[src/rtl/buck_dpwm_if.sv]
// Command/status bundle between the PID compensator and the DPWM power-stage driver.
interface buck_dpwm_if #(
  parameter int DUTY_W = 9
);
  logic              en;
  logic [DUTY_W-1:0] duty_in;
  logic              duty_valid;
  logic              hs_gate;
  logic              ls_gate;
  logic              period_start;
  logic              sample_trig;
  logic [DUTY_W-1:0] duty_active;

  modport master (
    output en, duty_in, duty_valid,
    input  hs_gate, ls_gate, period_start, sample_trig, duty_active
  );

  modport slave (
    input  en, duty_in, duty_valid,
    output hs_gate, ls_gate, period_start, sample_trig, duty_active
  );
endinterface

[src/rtl/buck_dpwm.sv]
// Counter-based buck DPWM: double-buffered duty, complementary gates, per-period ADC trigger.
// Define DPWM_DEAD_TIME_EN to insert the dead-time FSM between gate transitions.
module buck_dpwm #(
  parameter int DUTY_W   = 9,
  parameter int DUTY_MAX = 486,
  parameter int DEAD_CYC = 4
) (
  input logic       clk,
  input logic       reset,
  buck_dpwm_if.slave bus
);
  // Never let the clamp squeeze the off-time below two dead times.
  localparam int                OFF_LIMIT  = 2**DUTY_W - 2*DEAD_CYC;
  localparam int                CLAMP_I    = (DUTY_MAX < OFF_LIMIT) ? DUTY_MAX : OFF_LIMIT;
  localparam logic [DUTY_W-1:0] DUTY_CLAMP = DUTY_W'(CLAMP_I);
  localparam logic [DUTY_W-1:0] CNT_LAST   = '1;

  logic [DUTY_W-1:0] cnt_q, cnt_d;
  logic [DUTY_W-1:0] shadow_q, shadow_d;
  logic [DUTY_W-1:0] active_q, active_d;
  logic [DUTY_W-1:0] duty_clamped;
  logic              pstart_q, pstart_d;
  logic              strig_q, strig_d;
  logic              pwm_raw;

  always_comb begin
    duty_clamped = (bus.duty_in > DUTY_CLAMP) ? DUTY_CLAMP : bus.duty_in;
    cnt_d        = bus.en ? cnt_q + 1'b1 : '0;
    shadow_d     = bus.duty_valid ? duty_clamped : shadow_q;
    active_d     = active_q;
    // A write landing on the wrap cycle bypasses the shadow.
    if (cnt_q == CNT_LAST)
      active_d = bus.duty_valid ? duty_clamped : shadow_q;
    pstart_d     = bus.en && (cnt_q == '0);
    strig_d      = bus.en && (cnt_q == (active_q >> 1));
  end

  assign pwm_raw = (cnt_q < active_q);

  always_ff @(posedge clk or posedge reset) begin
    if (reset) begin
      cnt_q    <= '0;
      shadow_q <= '0;
      active_q <= '0;
      pstart_q <= 1'b0;
      strig_q  <= 1'b0;
    end else begin
      cnt_q    <= cnt_d;
      shadow_q <= shadow_d;
      active_q <= active_d;
      pstart_q <= pstart_d;
      strig_q  <= strig_d;
    end
  end

  assign bus.period_start = pstart_q;
  assign bus.sample_trig  = strig_q;
  assign bus.duty_active  = active_q;

`ifdef DPWM_DEAD_TIME_EN
  typedef enum logic [3:0] {
    LS_ON = 4'b0001,
    DT_LH = 4'b0010,
    HS_ON = 4'b0100,
    DT_HL = 4'b1000
  } state_t;

  localparam logic [3:0] DT_RELOAD = 4'(DEAD_CYC - 1);

  state_t     state_q;
  logic [3:0] dt_cnt_q;

  // Reset and disable both park in DT_HL so the low side waits out a full dead time.
  always_ff @(posedge clk or posedge reset) begin
    if (reset) begin
      state_q  <= DT_HL;
      dt_cnt_q <= DT_RELOAD;
    end else if (!bus.en) begin
      state_q  <= DT_HL;
      dt_cnt_q <= DT_RELOAD;
    end else begin
      case (state_q)
        LS_ON: if (pwm_raw) begin
          state_q  <= DT_LH;
          dt_cnt_q <= DT_RELOAD;
        end
        DT_LH: begin
          if (!pwm_raw)             state_q  <= LS_ON;
          else if (dt_cnt_q == '0)  state_q  <= HS_ON;
          else                      dt_cnt_q <= dt_cnt_q - 1'b1;
        end
        HS_ON: if (!pwm_raw) begin
          state_q  <= DT_HL;
          dt_cnt_q <= DT_RELOAD;
        end
        DT_HL: begin
          if (dt_cnt_q == '0) state_q  <= LS_ON;
          else                dt_cnt_q <= dt_cnt_q - 1'b1;
        end
        default: begin
          state_q  <= DT_HL;
          dt_cnt_q <= DT_RELOAD;
        end
      endcase
    end
  end

  assign bus.hs_gate = state_q[2];
  assign bus.ls_gate = state_q[0];
`else
  logic hs_q, hs_d;
  logic ls_q, ls_d;

  always_comb begin
    hs_d = bus.en & pwm_raw;
    ls_d = bus.en & ~pwm_raw;
  end

  always_ff @(posedge clk or posedge reset) begin
    if (reset) begin
      hs_q <= 1'b0;
      ls_q <= 1'b0;
    end else begin
      hs_q <= hs_d;
      ls_q <= ls_d;
    end
  end

  assign bus.hs_gate = hs_q;
  assign bus.ls_gate = ls_q;
`endif
endmodule
[src/flat_wrapper.sv]
// flat-port wrapper written by rule: the top's interface ports become plain ports
module buck_dpwm_flat 
#(
  parameter int DUTY_W   = 9,
  parameter int DUTY_MAX = 486,
  parameter int DEAD_CYC = 4
)
  (clk, reset, bus_en, bus_duty_in, bus_duty_valid, bus_hs_gate, bus_ls_gate, bus_period_start, bus_sample_trig, bus_duty_active);
  buck_dpwm_if #(.DUTY_W(DUTY_W)) bus_i ();
  input logic clk;
  input logic reset;
  input wire logic [$bits(bus_i.en)-1:0] bus_en;
  input wire logic [$bits(bus_i.duty_in)-1:0] bus_duty_in;
  input wire logic [$bits(bus_i.duty_valid)-1:0] bus_duty_valid;
  output wire logic [$bits(bus_i.hs_gate)-1:0] bus_hs_gate;
  output wire logic [$bits(bus_i.ls_gate)-1:0] bus_ls_gate;
  output wire logic [$bits(bus_i.period_start)-1:0] bus_period_start;
  output wire logic [$bits(bus_i.sample_trig)-1:0] bus_sample_trig;
  output wire logic [$bits(bus_i.duty_active)-1:0] bus_duty_active;
  assign bus_i.en = bus_en;
  assign bus_i.duty_in = bus_duty_in;
  assign bus_i.duty_valid = bus_duty_valid;
  assign bus_hs_gate = bus_i.hs_gate;
  assign bus_ls_gate = bus_i.ls_gate;
  assign bus_period_start = bus_i.period_start;
  assign bus_sample_trig = bus_i.sample_trig;
  assign bus_duty_active = bus_i.duty_active;
  buck_dpwm #(.DUTY_W(DUTY_W), .DUTY_MAX(DUTY_MAX), .DEAD_CYC(DEAD_CYC)) u_core (.clk(clk), .reset(reset), .bus(bus_i));
endmodule
[config.mk]
export PLATFORM = asap7
export DESIGN_NAME = buck_dpwm_flat
export DESIGN_NICKNAME = d
export VERILOG_FILES = /design/src/rtl/buck_dpwm_if.sv /design/src/rtl/buck_dpwm.sv /design/src/flat_wrapper.sv
export SDC_FILE = /design/constraint.sdc
export NUM_CORES = 1
export LEC_CHECK = 0
export ABC_CLOCK_PERIOD_IN_PS = 840
export BUFFER_PORTS_ARGS = -buffer_cell BUFx2_ASAP7_75t_R
export CORE_AREA = 3 3 11.1 9.3
export CORNER = TC
export CTS_BUF_LIST = BUFx16f_ASAP7_75t_R
export DETAILED_ROUTE_END_ITERATION = 10
export DIE_AREA = 0 0 14.1 12.3
export MAX_ROUTING_LAYER = M5
export PLACE_DENSITY = 0.68
export SYNTH_ARGS = -nofsm -noshare
export SYNTH_HDL_FRONTEND = slang
export SYNTH_SLANG_ARGS = --single-unit
[constraint.sdc]
# times in ps, capacitances in fF
create_clock -name clk -period 840 [get_ports clk]
set_clock_uncertainty 10 [all_clocks]
set_input_delay 168 -clock clk [delete_from_list [all_inputs] [get_ports clk]]
set_output_delay 168 -clock clk [all_outputs]
set_load 5 [all_outputs]
==> flow_summary.ini, run 1 <==
[run_status]
run_status = finished, final reports clean

[synth]
synthDistinctLibCells = 29
synth_xor_area_frac = 0.0741
synth_area_per_cell_um2 = 0.157
synth.cell_area_um2 = 23.8
synth_area_leader = DFFASRHQNx1_ASAP7_75t_R
synth_largest_type_area_fraction = 0.494
compound_gate_fraction_of_synth_area = 0.165
syn_inst = 152
synth_sequential_area_ratio = 0.494
post_synth_and_or_nand_nor_area_fraction = 0.186
synth_seq_cells = 31
total_of_warnings_raised_by_yosys = 1
synth_area_leaders = DFFASRHQNx1_ASAP7_75t_R (49%), NAND2x1_ASAP7_75t_R (7.0%), OA21x2_ASAP7_75t_R (4.7%), XNOR2x2_ASAP7_75t_R (4.0%), XOR2x2_ASAP7_75t_R (3.4%)
synth_fa_ha_area_frac = 0
dominant_combinational_cell_family_by_area_after_synthesis = simple AND/OR/NAND/NOR gates

[place]
postPlaceCellArea_um2 = 27.1
routabilityCongestion = 0.582
quantity_of_i_o_buffers_inserted_on_ports = 25
post_placement_setup_slack_ps = 470
post-place-cells = 241
place_hpwl_um = 353

[die]
initial_core_util = 0.498
core_area_um2 = 47.8
dieArea_um2 = 173
die_width_um = 14.1
boundaryPins = 26
die_h_um = 12.3
std_cell_rows = 22

[routing]
drc = 0
route.detailed.vias_per_inst = 6.04
wl_um = 449
via_count = 1499
routedLengthm2_um = 176
drt.antenna.violating_nets = 0
drt_pre_antenna_iters = 2
m3_length_um = 195
wl_per_cell_um = 1.81
wl_m4_um = 43
drt-initial-drc-count = 30

[cells_and_area]
top_library_cells_by_usage_in_the_layout_fill_and_taps_aside = DFFASRHQNx1_ASAP7_75t_R (31), TIEHIx1_ASAP7_75t_R (31), BUFx2_ASAP7_75t_R (25)
area_growth_pct = 21.0
drive_gt1_frac = 0.324
design_area_um2 = 28.8
finish.utilization = 0.602
finish.cell_count_without_fillers = 248
fin_nets = 217
antenna_cells = 0

[worst_setup_path]
crit_required_ps = 849
critPathCaptureType = register
start_kind = register
worstSetupPathType = register to register
worstPathMaxFanout = 19
crit_path_start = u_core.cnt_q[1]$_DFF_PP0_
arrival_ps = 381
crit-reg2reg-launch = u_core.cnt_q[1]$_DFF_PP0_

[global_routing]
grt_start_max_net_pins = 32
global_route.usage.total = 0.0419
grt_overflow = 0
vias_in_the_first_global_route = 1473
grt_first_pass_wirelength_um = 728

[pwr]
static-leakage-power_nw = 21.6
worst_ir_drop_vdd_mv = 2.33
cellPowerDensity_nw_per_um2 = 3540

[cts]
cts_buffer_depth = 2
clock-sinks = 31
cts.htree.levels = 2
cts_tree = built
cts_hold_buf = 0
cts.reportedPaths.clkPinSlew_ps = 9
worstSkewPairLatency_ps = 39
number_of_buffers_created_by_cts = 5
cts_setup_buffers = 0
resized_gates_after_cts = 0
cts-root-buf = BUFx16f_ASAP7_75t_R

[timing]
setup-violations-final = 0
maxSlewViolCount = 0
final.setup.tns_ps = 0
final.setup.worst_slack_ps = 468
slew_worst_pin_ps = 261
max_freq_mhz = 2690
report.final.hold_viol_count = 0
period_minus_slack_ps = 372
unrepaired_setup_endpoints_after_global_routing = no
slew_headroom = 0.185
timing.final.crit_share = 0.443

[hold_path]
hold_path_origin = u_core.shadow_q[4]$_DFF_PP0_
hold_path_class = register to register

[flow_run]
max-cap-violations = 0
## metrics by stage
stage	total power, mW	hold WS [ps]
finish	0.102	44.6
global route	0.105	47.3
CTS	0.102	44.5
detailed placement	0.0425	44.6
global placement	0.0423	44.2
floorplan	0.0408	42.3
## Yosys cell counts
master                   number
DFFASRHQNx1_ASAP7_75t_R      31
NAND2x1_ASAP7_75t_R          19
INVx1_ASAP7_75t_R            17
OA21x2_ASAP7_75t_R           11
AND3x1_ASAP7_75t_R            9
AND4x1_ASAP7_75t_R            6
XNOR2x2_ASAP7_75t_R           6
AO21x1_ASAP7_75t_R            5
BUFx2_ASAP7_75t_R             5
XOR2x2_ASAP7_75t_R            5
NOR2x1_ASAP7_75t_R            4
OA22x2_ASAP7_75t_R            4
OR3x1_ASAP7_75t_R             4
BUFx6f_ASAP7_75t_R            3
OAI22x1_ASAP7_75t_R           3
OR2x2_ASAP7_75t_R             3
AND2x2_ASAP7_75t_R            2
AO221x1_ASAP7_75t_R           2
AO22x1_ASAP7_75t_R            2
OA211x2_ASAP7_75t_R           2
AO222x2_ASAP7_75t_R           1
AOI21x1_ASAP7_75t_R           1
AOI22x1_ASAP7_75t_R           1
BUFx12f_ASAP7_75t_R           1
BUFx3_ASAP7_75t_R             1
OAI21x1_ASAP7_75t_R           1
OR4x1_ASAP7_75t_R             1
OR5x1_ASAP7_75t_R             1
TIEHIx1_ASAP7_75t_R           1
## worst max-delay path: stages, from the launching register on
cell and delay, ps:
DFFASRHQNx1_ASAP7_75t_R 87, OR5x1_ASAP7_75t_R 66, OR3x1_ASAP7_75t_R 44, OR3x1_ASAP7_75t_R 86
NAND2x1_ASAP7_75t_R 29, OA21x2_ASAP7_75t_R 26
## path summary, 6_finish.rpt
| kind | cells after the start | slack, ps | end |
|---|---|---|---|
| min | 1 | 45 | u_core.shadow_q[4]$_DFF_PP0_ |
| max | 5 | 468 | u_core.bus.duty_active[3]$_DFFE_PP0P_ |
| min in group asynchronous | 2 | 186 | u_core.shadow_q[8]$_DFF_PP0_ |
| max in group asynchronous | 2 | 591 | u_core.cnt_q[1]$_DFF_PP0_ |
| max reg2reg | 5 | 468 | u_core.bus.duty_active[3]$_DFFE_PP0P_ |
| min reg2reg | 1 | 45 | u_core.shadow_q[4]$_DFF_PP0_ |
## power breakdown
part	switching (mW)	internal [mW]	total, mW
Clock	0.0183	0.0416	0.0599
Sequential	0.00155	0.0307	0.0322
Combinational	0.00561	0.00416	0.00978
## area by class of cell
type | instances | area [um^2]
timing repair buffer | 25 | 1.82
inverter | 17 | 0.744
clock buffer | 5 | 1.60
fill | 256 | 19.0
tap | 44 | 1.28
sequential | 31 | 11.8
multi-input combinational | 93 | 10.1
tie | 31 | 1.36
clock inverter | 2 | 0.117
## registers in the layout, indices dropped and copies added (netlist names)
| name | cells |
|---|---|
| u_core.bus.duty_active | 9 |
| u_core.bus.hs_gate | 1 |
| u_core.bus.ls_gate | 1 |
| u_core.bus.period_start | 1 |
| u_core.bus.sample_trig | 1 |
| u_core.cnt_q | 9 |
| u_core.shadow_q | 9 |
## logic make-up after synthesis
kind of cell	after synthesis
AO/OA/AOI/OAI	33
XOR/XNOR	11
buffers and inverters	27
flip-flops	31
other	1
AND/OR/NAND/NOR	49
## routing by layer
metal,global-route usage,vias to the layer above,part of all wire
M1,-,581,-
M2,0.0692,830,0.39
M3,0.0578,65,0.43
M4,0.0158,23,0.096
M5,0.0152,0,0.073
M6,-,0,0
M7,-,-,0
Note: power is estimated with default switching activity, not from simulation.
==> run 2, diff against run 1 <==
ABC_AREA = 1   (was default)
ABC_CLOCK_PERIOD_IN_PS = 300   (was 840)
CORE_AREA = 3 3 12 10   (was 3 3 11.1 9.3)
DIE_AREA = 0 0 15 13   (was 0 0 14.1 12.3)
PLACE_DENSITY = 0.7   (was 0.68)
clock period = 300 ps   (was 840 ps; I/O delays follow)
==> run 2 against run 1 <==
Register-to-register slack lost 440 ps. Core utilization shrank 2.0 points. Global-route usage grew 0.30 points. Total power grew to 3.2 times the previous value. Non-clock buffer count grew 6. Hold slack lost 7.6 ps. Sequential share of layout area shrank 7.5 points. Count of clock-buffer cells in the layout is the same. Highest routed layer unchanged.
==> flow_summary.ini, run 2 <==
[run_status]
run_status = finished, final reports clean

[timing]
timing.hold.ws_ps = 36.9
slew_headroom = 0.686
report.final.hold_viol_count = 0
timing.final.crit_share = 0.917
final.setup.worst_slack_ps = 24.9
period_minus_slack_ps = 275
maxSlewViolCount = 0
setup-violations-final = 0
slew_worst_pin_ps = 101
unrepaired_setup_endpoints_after_global_routing = no
final.setup.tns_ps = 0
max_freq_mhz = 3630

[global_routing]
global_route.usage.total = 0.0449
grt_overflow = 0
grt_start_max_net_pins = 32
vias_in_the_first_global_route = 1697
grt_first_pass_wirelength_um = 861

[cells_and_area]
fin_nets = 275
area_growth_pct = 19.5
top_library_cells_by_usage_in_the_layout_fill_and_taps_aside = DFFASRHQNx1_ASAP7_75t_R (31), TIEHIx1_ASAP7_75t_R (31), BUFx2_ASAP7_75t_R (25)
design_area_um2 = 35.3
finish.utilization = 0.583
drive_gt1_frac = 0.308
antenna_cells = 0

[synth]
synth_area_leader = DFFASRHQNx1_ASAP7_75t_R
synth-main-ff-cell = DFFASRHQNx1_ASAP7_75t_R
synthDistinctLibCells = 30
synth_seq_cells = 31
synth_sequential_area_ratio = 0.398
synth.cell_area_um2 = 29.5
total_of_warnings_raised_by_yosys = 1
synth_area_per_cell_um2 = 0.142
synth_largest_type_area_fraction = 0.398
synth_area_leaders = DFFASRHQNx1_ASAP7_75t_R (40%), AOI21x1_ASAP7_75t_R (6.3%), NOR2x1_ASAP7_75t_R (6.2%), NOR3x1_ASAP7_75t_R (6.0%), NAND2x1_ASAP7_75t_R (5.3%)
synthTopCellsByCount = DFFASRHQNx1_ASAP7_75t_R (31), INVx1_ASAP7_75t_R (24), NOR2x1_ASAP7_75t_R (21)
post-synth-top-count-cell = DFFASRHQNx1_ASAP7_75t_R
asyncSetResetFlopFracSynth = 1.00
syn_inst = 207

[routing]
m3_length_um = 224
drt-initial-drc-count = 33
drc = 0
route.detailed.vias_per_inst = 5.81
drt.antenna.violating_nets = 0
wl_um = 536
via_count = 1819
routedLengthm2_um = 233
wl_per_cell_um = 1.71
drt_pre_antenna_iters = 3
top_layer = M5
wl_m4_um = 49

[pwr]
worst_ir_drop_vdd_mv = 3.74
static-leakage-power_nw = 23.3
cellPowerDensity_nw_per_um2 = 9320

[flow_run]
max-cap-violations = 0

[worst_setup_path]
arrival_ps = 286
crit_required_ps = 311
worstSetupPathType = register to register
worstPathMaxFanout = 11
critPathCaptureType = register
start_kind = register

[cts]
cts_buffer_depth = 2
cts_hold_buf = 0
cts.reportedPaths.clkPinSlew_ps = 11
cts.htree.levels = 2
resized_gates_after_cts = 0
cts_setup_buffers = 0
cts_tree = built
cts-root-buf = BUFx16f_ASAP7_75t_R
number_of_buffers_created_by_cts = 5
clock-sinks = 31
worstSkewPairLatency_ps = 41

[place]
postPlaceCellArea_um2 = 33.5
place_hpwl_um = 437
post_placement_setup_slack_ps = 27.7
quantity_of_i_o_buffers_inserted_on_ports = 25
routabilityCongestion = 0.576

[die]
dieArea_um2 = 195
boundaryPins = 26
die_h_um = 13
die_width_um = 15
initial_core_util = 0.487
std_cell_rows = 25
core_area_um2 = 60.5

[hold_path]
hold_path_class = primary input to register
[run 2: path summary, 6_finish.rpt]
| path | slack [ps] | start | cells after the start | end |
|---|---|---|---|---|
| max reg2reg | 25 | u_core.cnt_q[0]$_DFF_PP0_ | 7 | u_core.bus.duty_active[4]$_DFFE_PP0P_ |
| min in group asynchronous | 43 | reset | 3 | u_core.shadow_q[2]$_DFF_PP0_ |
| max | 25 | u_core.cnt_q[0]$_DFF_PP0_ | 7 | u_core.bus.duty_active[4]$_DFFE_PP0P_ |
| min reg2reg | 46 | u_core.shadow_q[3]$_DFF_PP0_ | 1 | u_core.shadow_q[3]$_DFF_PP0_ |
| min | 37 | bus_duty_in[3] | 3 | u_core.shadow_q[3]$_DFF_PP0_ |
| max in group asynchronous | 208 | reset | 3 | u_core.bus.duty_active[7]$_DFFE_PP0P_ |
[run 2: layout make-up]
cell class / instances / area [um^2]
tap: 50 / 1.46
fill: 329 / 25.3
tie: 31 / 1.36
clock inverter: 3 / 0.190
sequential: 31 / 11.8
timing repair buffer: 31 / 2.35
clock buffer: 5 / 1.60
multi-input combinational: 130 / 15.0
inverter: 32 / 1.52
[run 2: cells by family after synthesis]
| group | after synthesis | share of synthesized area |
|---|---|---|
| other cells | 1 | 0.00148 |
| simple gates | 79 | 0.298 |
| compound gates | 38 | 0.143 |
| buf+inv | 45 | 0.0905 |
| flops | 31 | 0.398 |
| xor+xnor | 11 | 0.0598 |
| fa+ha+maj | 2 | 0.00890 |
[run 2: critical path, stage by stage (launching register included)]
cell	delay, ps
DFFASRHQNx1_ASAP7_75t_R	71
NOR2x2_ASAP7_75t_R	27
NAND2x2_ASAP7_75t_R	28
NOR3x2_ASAP7_75t_R	19
NAND3x1_ASAP7_75t_R	17
BUFx3_ASAP7_75t_R	39
NOR3x1_ASAP7_75t_R	27
NOR2x2_ASAP7_75t_R	12
[run 2: power by group]
part	switching, mW	internal (mW)
registers	0.00556	0.0974
logic	0.0314	0.0201
clock network	0.0562	0.118
total	0.0932	0.235
[run 2: metrics by stage]
step           instances  power (mW)
4_1_cts              313       0.331
5_1_grt              313       0.338
6_report             313       0.328
3_5_place_dp         305       0.157
3_3_place_gp         305       0.156
2_1_floorplan        237       0.148
[run 2: metal layers]
metal / track usage / vias up
M1: - / 725
M2: 0.0805 / 998
M3: 0.0578 / 77
M4: 0.0184 / 19
M5: 0.0129 / 0
M6: - / 0
M7: - / -
==> run 3, diff against run 2 <==
ABC_AREA = 0   (was 1)
CORE_AREA = 3 3 11.1 9.3   (was 3 3 12 10)
DIE_AREA = 0 0 14.1 12.3   (was 0 0 15 13)
PLACE_DENSITY = 0.71   (was 0.7)
==> run 3 against run 2 <==
Count of clock-buffer cells in the layout did not move. Sequential share of layout area rose by 6.4 points. Combinational power fell by 39%. Final area fell by 16%.
==> flow_summary.ini, run 3 (same netlist as run 1, synthesis figures left out) <==
[cts]
number_of_buffers_created_by_cts = 5
cts.reportedPaths.clkPinSlew_ps = 9
cts_hold_buf = 0
cts_tree = built
clock-sinks = 31
resized_gates_after_cts = 0
worstSkewPairLatency_ps = 39
cts-root-buf = BUFx16f_ASAP7_75t_R
cts_setup_buffers = 0
cts_buffer_depth = 2
cts.htree.levels = 2

[routing]
via_count = 1549
m3_length_um = 206
wl_m4_um = 46
wl_um = 460
routedLengthm2_um = 174
wl_per_cell_um = 1.80
drt.antenna.violating_nets = 0
route.detailed.vias_per_inst = 6.05
drt_pre_antenna_iters = 3
drt-initial-drc-count = 84
drc = 0

[pwr]
cellPowerDensity_nw_per_um2 = 9750
static-leakage-power_nw = 23.2
power.share.switching = 0.253
p_sw_mw = 0.0729
share_clk_of_total_power = 0.585
cell_internal_pwr_mw = 0.215
worst_ir_drop_vdd_mv = 4.61
seq_power_share = 0.306
combPwrFrac = 0.109
p_total_mw = 0.288

[timing]
slew_worst_pin_ps = 93.4
setup-violations-final = 0
maxSlewViolCount = 0
report.final.hold_viol_count = 0
timing.final.crit_share = 0.964
unrepaired_setup_endpoints_after_global_routing = no
max_freq_mhz = 3460
slew_headroom = 0.708
period_minus_slack_ps = 289

[cells_and_area]
area_of_the_multi_input_gates_um2 = 10.1
area_growth_pct = 24.1
fin_nets = 225
antenna_cells = 0
drive_gt1_frac = 0.349
top_library_cells_by_usage_in_the_layout_fill_and_taps_aside = DFFASRHQNx1_ASAP7_75t_R (31), TIEHIx1_ASAP7_75t_R (31), BUFx2_ASAP7_75t_R (25)
register_area_um2 = 11.8
finish.utilization = 0.618
fillerInstances = 271

[worst_setup_path]
worstPathMaxFanout = 19
critical_path.n_buffers_inverters = 1
crit_path_start = u_core.cnt_q[4]$_DFF_PP0_
critical_path.slowest_cell = OR5x1_ASAP7_75t_R
worstSetupPathType = register to register
arrival_ps = 300
critical-path-top-cell-by-count = OR3x1_ASAP7_75t_R
worst_reg2reg_setup_slack_ps = 11
crit_required_ps = 311
path_cells = OR5x1 > OR3x1 > OR3x1 > BUFx6f > NAND2x1 > OA21x2
start_kind = register
crit-reg2reg-launch = u_core.cnt_q[4]$_DFF_PP0_
worst-r2r-cell-count = 6
crit_path_max_delay_family = simple AND/OR/NAND/NOR gates
timing.rr.end = u_core.bus.duty_active[2]$_DFFE_PP0P_
critPathCaptureType = register
max_stage_delay_ps = 61

[die]
initial_core_util = 0.498
die_width_um = 14.1
boundaryPins = 26
dieArea_um2 = 173
core_area_um2 = 47.8
die_h_um = 12.3
std_cell_rows = 22

[global_routing]
vias_in_the_first_global_route = 1545
grt_overflow = 0
grt_first_pass_wirelength_um = 743
global_route.usage.total = 0.0436
grt_start_max_net_pins = 32

[hold_path]
hold_path_end = u_core.shadow_q[0]$_DFF_PP0_
worstHoldPathCells = 3
hold_path_class = primary input to register
hold_path_origin = bus_duty_in[0]

[flow_run]
max-cap-violations = 0

[place]
routabilityCongestion = 0.583
place_hpwl_um = 362
quantity_of_i_o_buffers_inserted_on_ports = 25

[run_status]
run_status = finished, final reports clean
[run 3: cell count changes in the layout (fill, tap and decap cells not counted), moves of 4 or more]
cell,change
NOR2x2_ASAP7_75t_R,-7
AOI21x1_ASAP7_75t_R,-15
OA22x2_ASAP7_75t_R,+4
OA21x2_ASAP7_75t_R,+7
NOR3x1_ASAP7_75t_R,-11
AND4x1_ASAP7_75t_R,+6
INVx1_ASAP7_75t_R,-7
NOR2x1_ASAP7_75t_R,-17
INVx2_ASAP7_75t_R,-8
AO21x1_ASAP7_75t_R,-4
[run 3: worst min-delay path: stages]
cell	delay (ps)
BUFx2_ASAP7_75t_R	16
INVx1_ASAP7_75t_R	9
OAI22x1_ASAP7_75t_R	11
[run 3: metrics by stage]
step / instances / worst slack [ps] / TNS, ps / hold WS, ps / instance area (um^2)
after global placement: 249 / 19.3 / 0 / 44.2 / 27.8
after global routing: 256 / 3.58 / 0 / 35.9 / 29.5
after floorplan: 182 / -1.34 / -8.90 / 42.3 / 25.1
final: 256 / 10.7 / 0 / 35.8 / 29.5
after CTS: 256 / 12.2 / 0 / 34.4 / 29.5
after detailed placement: 249 / 13.9 / 0 / 45.4 / 27.8
[run 3: power groups by stage]
stage               Combinational, mW  Sequential [mW]  Clock [mW]
floorplan                      0.0249           0.0892           0
global route                   0.0332           0.0884       0.174
detailed placement             0.0311           0.0895           0
CTS                            0.0313           0.0882       0.169
global placement               0.0308           0.0894           0
finish                         0.0313           0.0882       0.169
[run 3: area by class of cell]
class                      instances  area share
timing repair buffer              33      0.0874
clock inverter                     2     0.00395
tie                               31      0.0459
tap                               44      0.0434
inverter                          17      0.0252
clock buffer                       5      0.0543
multi-input combinational         93       0.342
sequential                        31       0.398
[run 3: routing by layer]
metal  vias up  GRT usage  part of all wire
M1         597          -                 -
M2         864     0.0696              0.38
M3          68     0.0602              0.45
M4          20     0.0181              0.10
M5           0     0.0171             0.072
M6           0          -                 0
M7           -          -                 0
[run 3: how the worst max path moves through the flow]
stage | endpoint | slack, ps | depth (start not counted)
2_1_floorplan | u_core.bus.duty_active[8]$_DFFE_PP0P_ | -1 | 6
3_3_place_gp | u_core.bus.duty_active[1]$_DFFE_PP0P_ | 19 | 6
3_5_place_dp | u_core.bus.duty_active[2]$_DFFE_PP0P_ | 14 | 6
4_1_cts | u_core.bus.duty_active[2]$_DFFE_PP0P_ | 12 | 6
5_1_grt | u_core.bus.duty_active[2]$_DFFE_PP0P_ | 4 | 6
6_report | u_core.bus.duty_active[2]$_DFFE_PP0P_ | 11 | 6
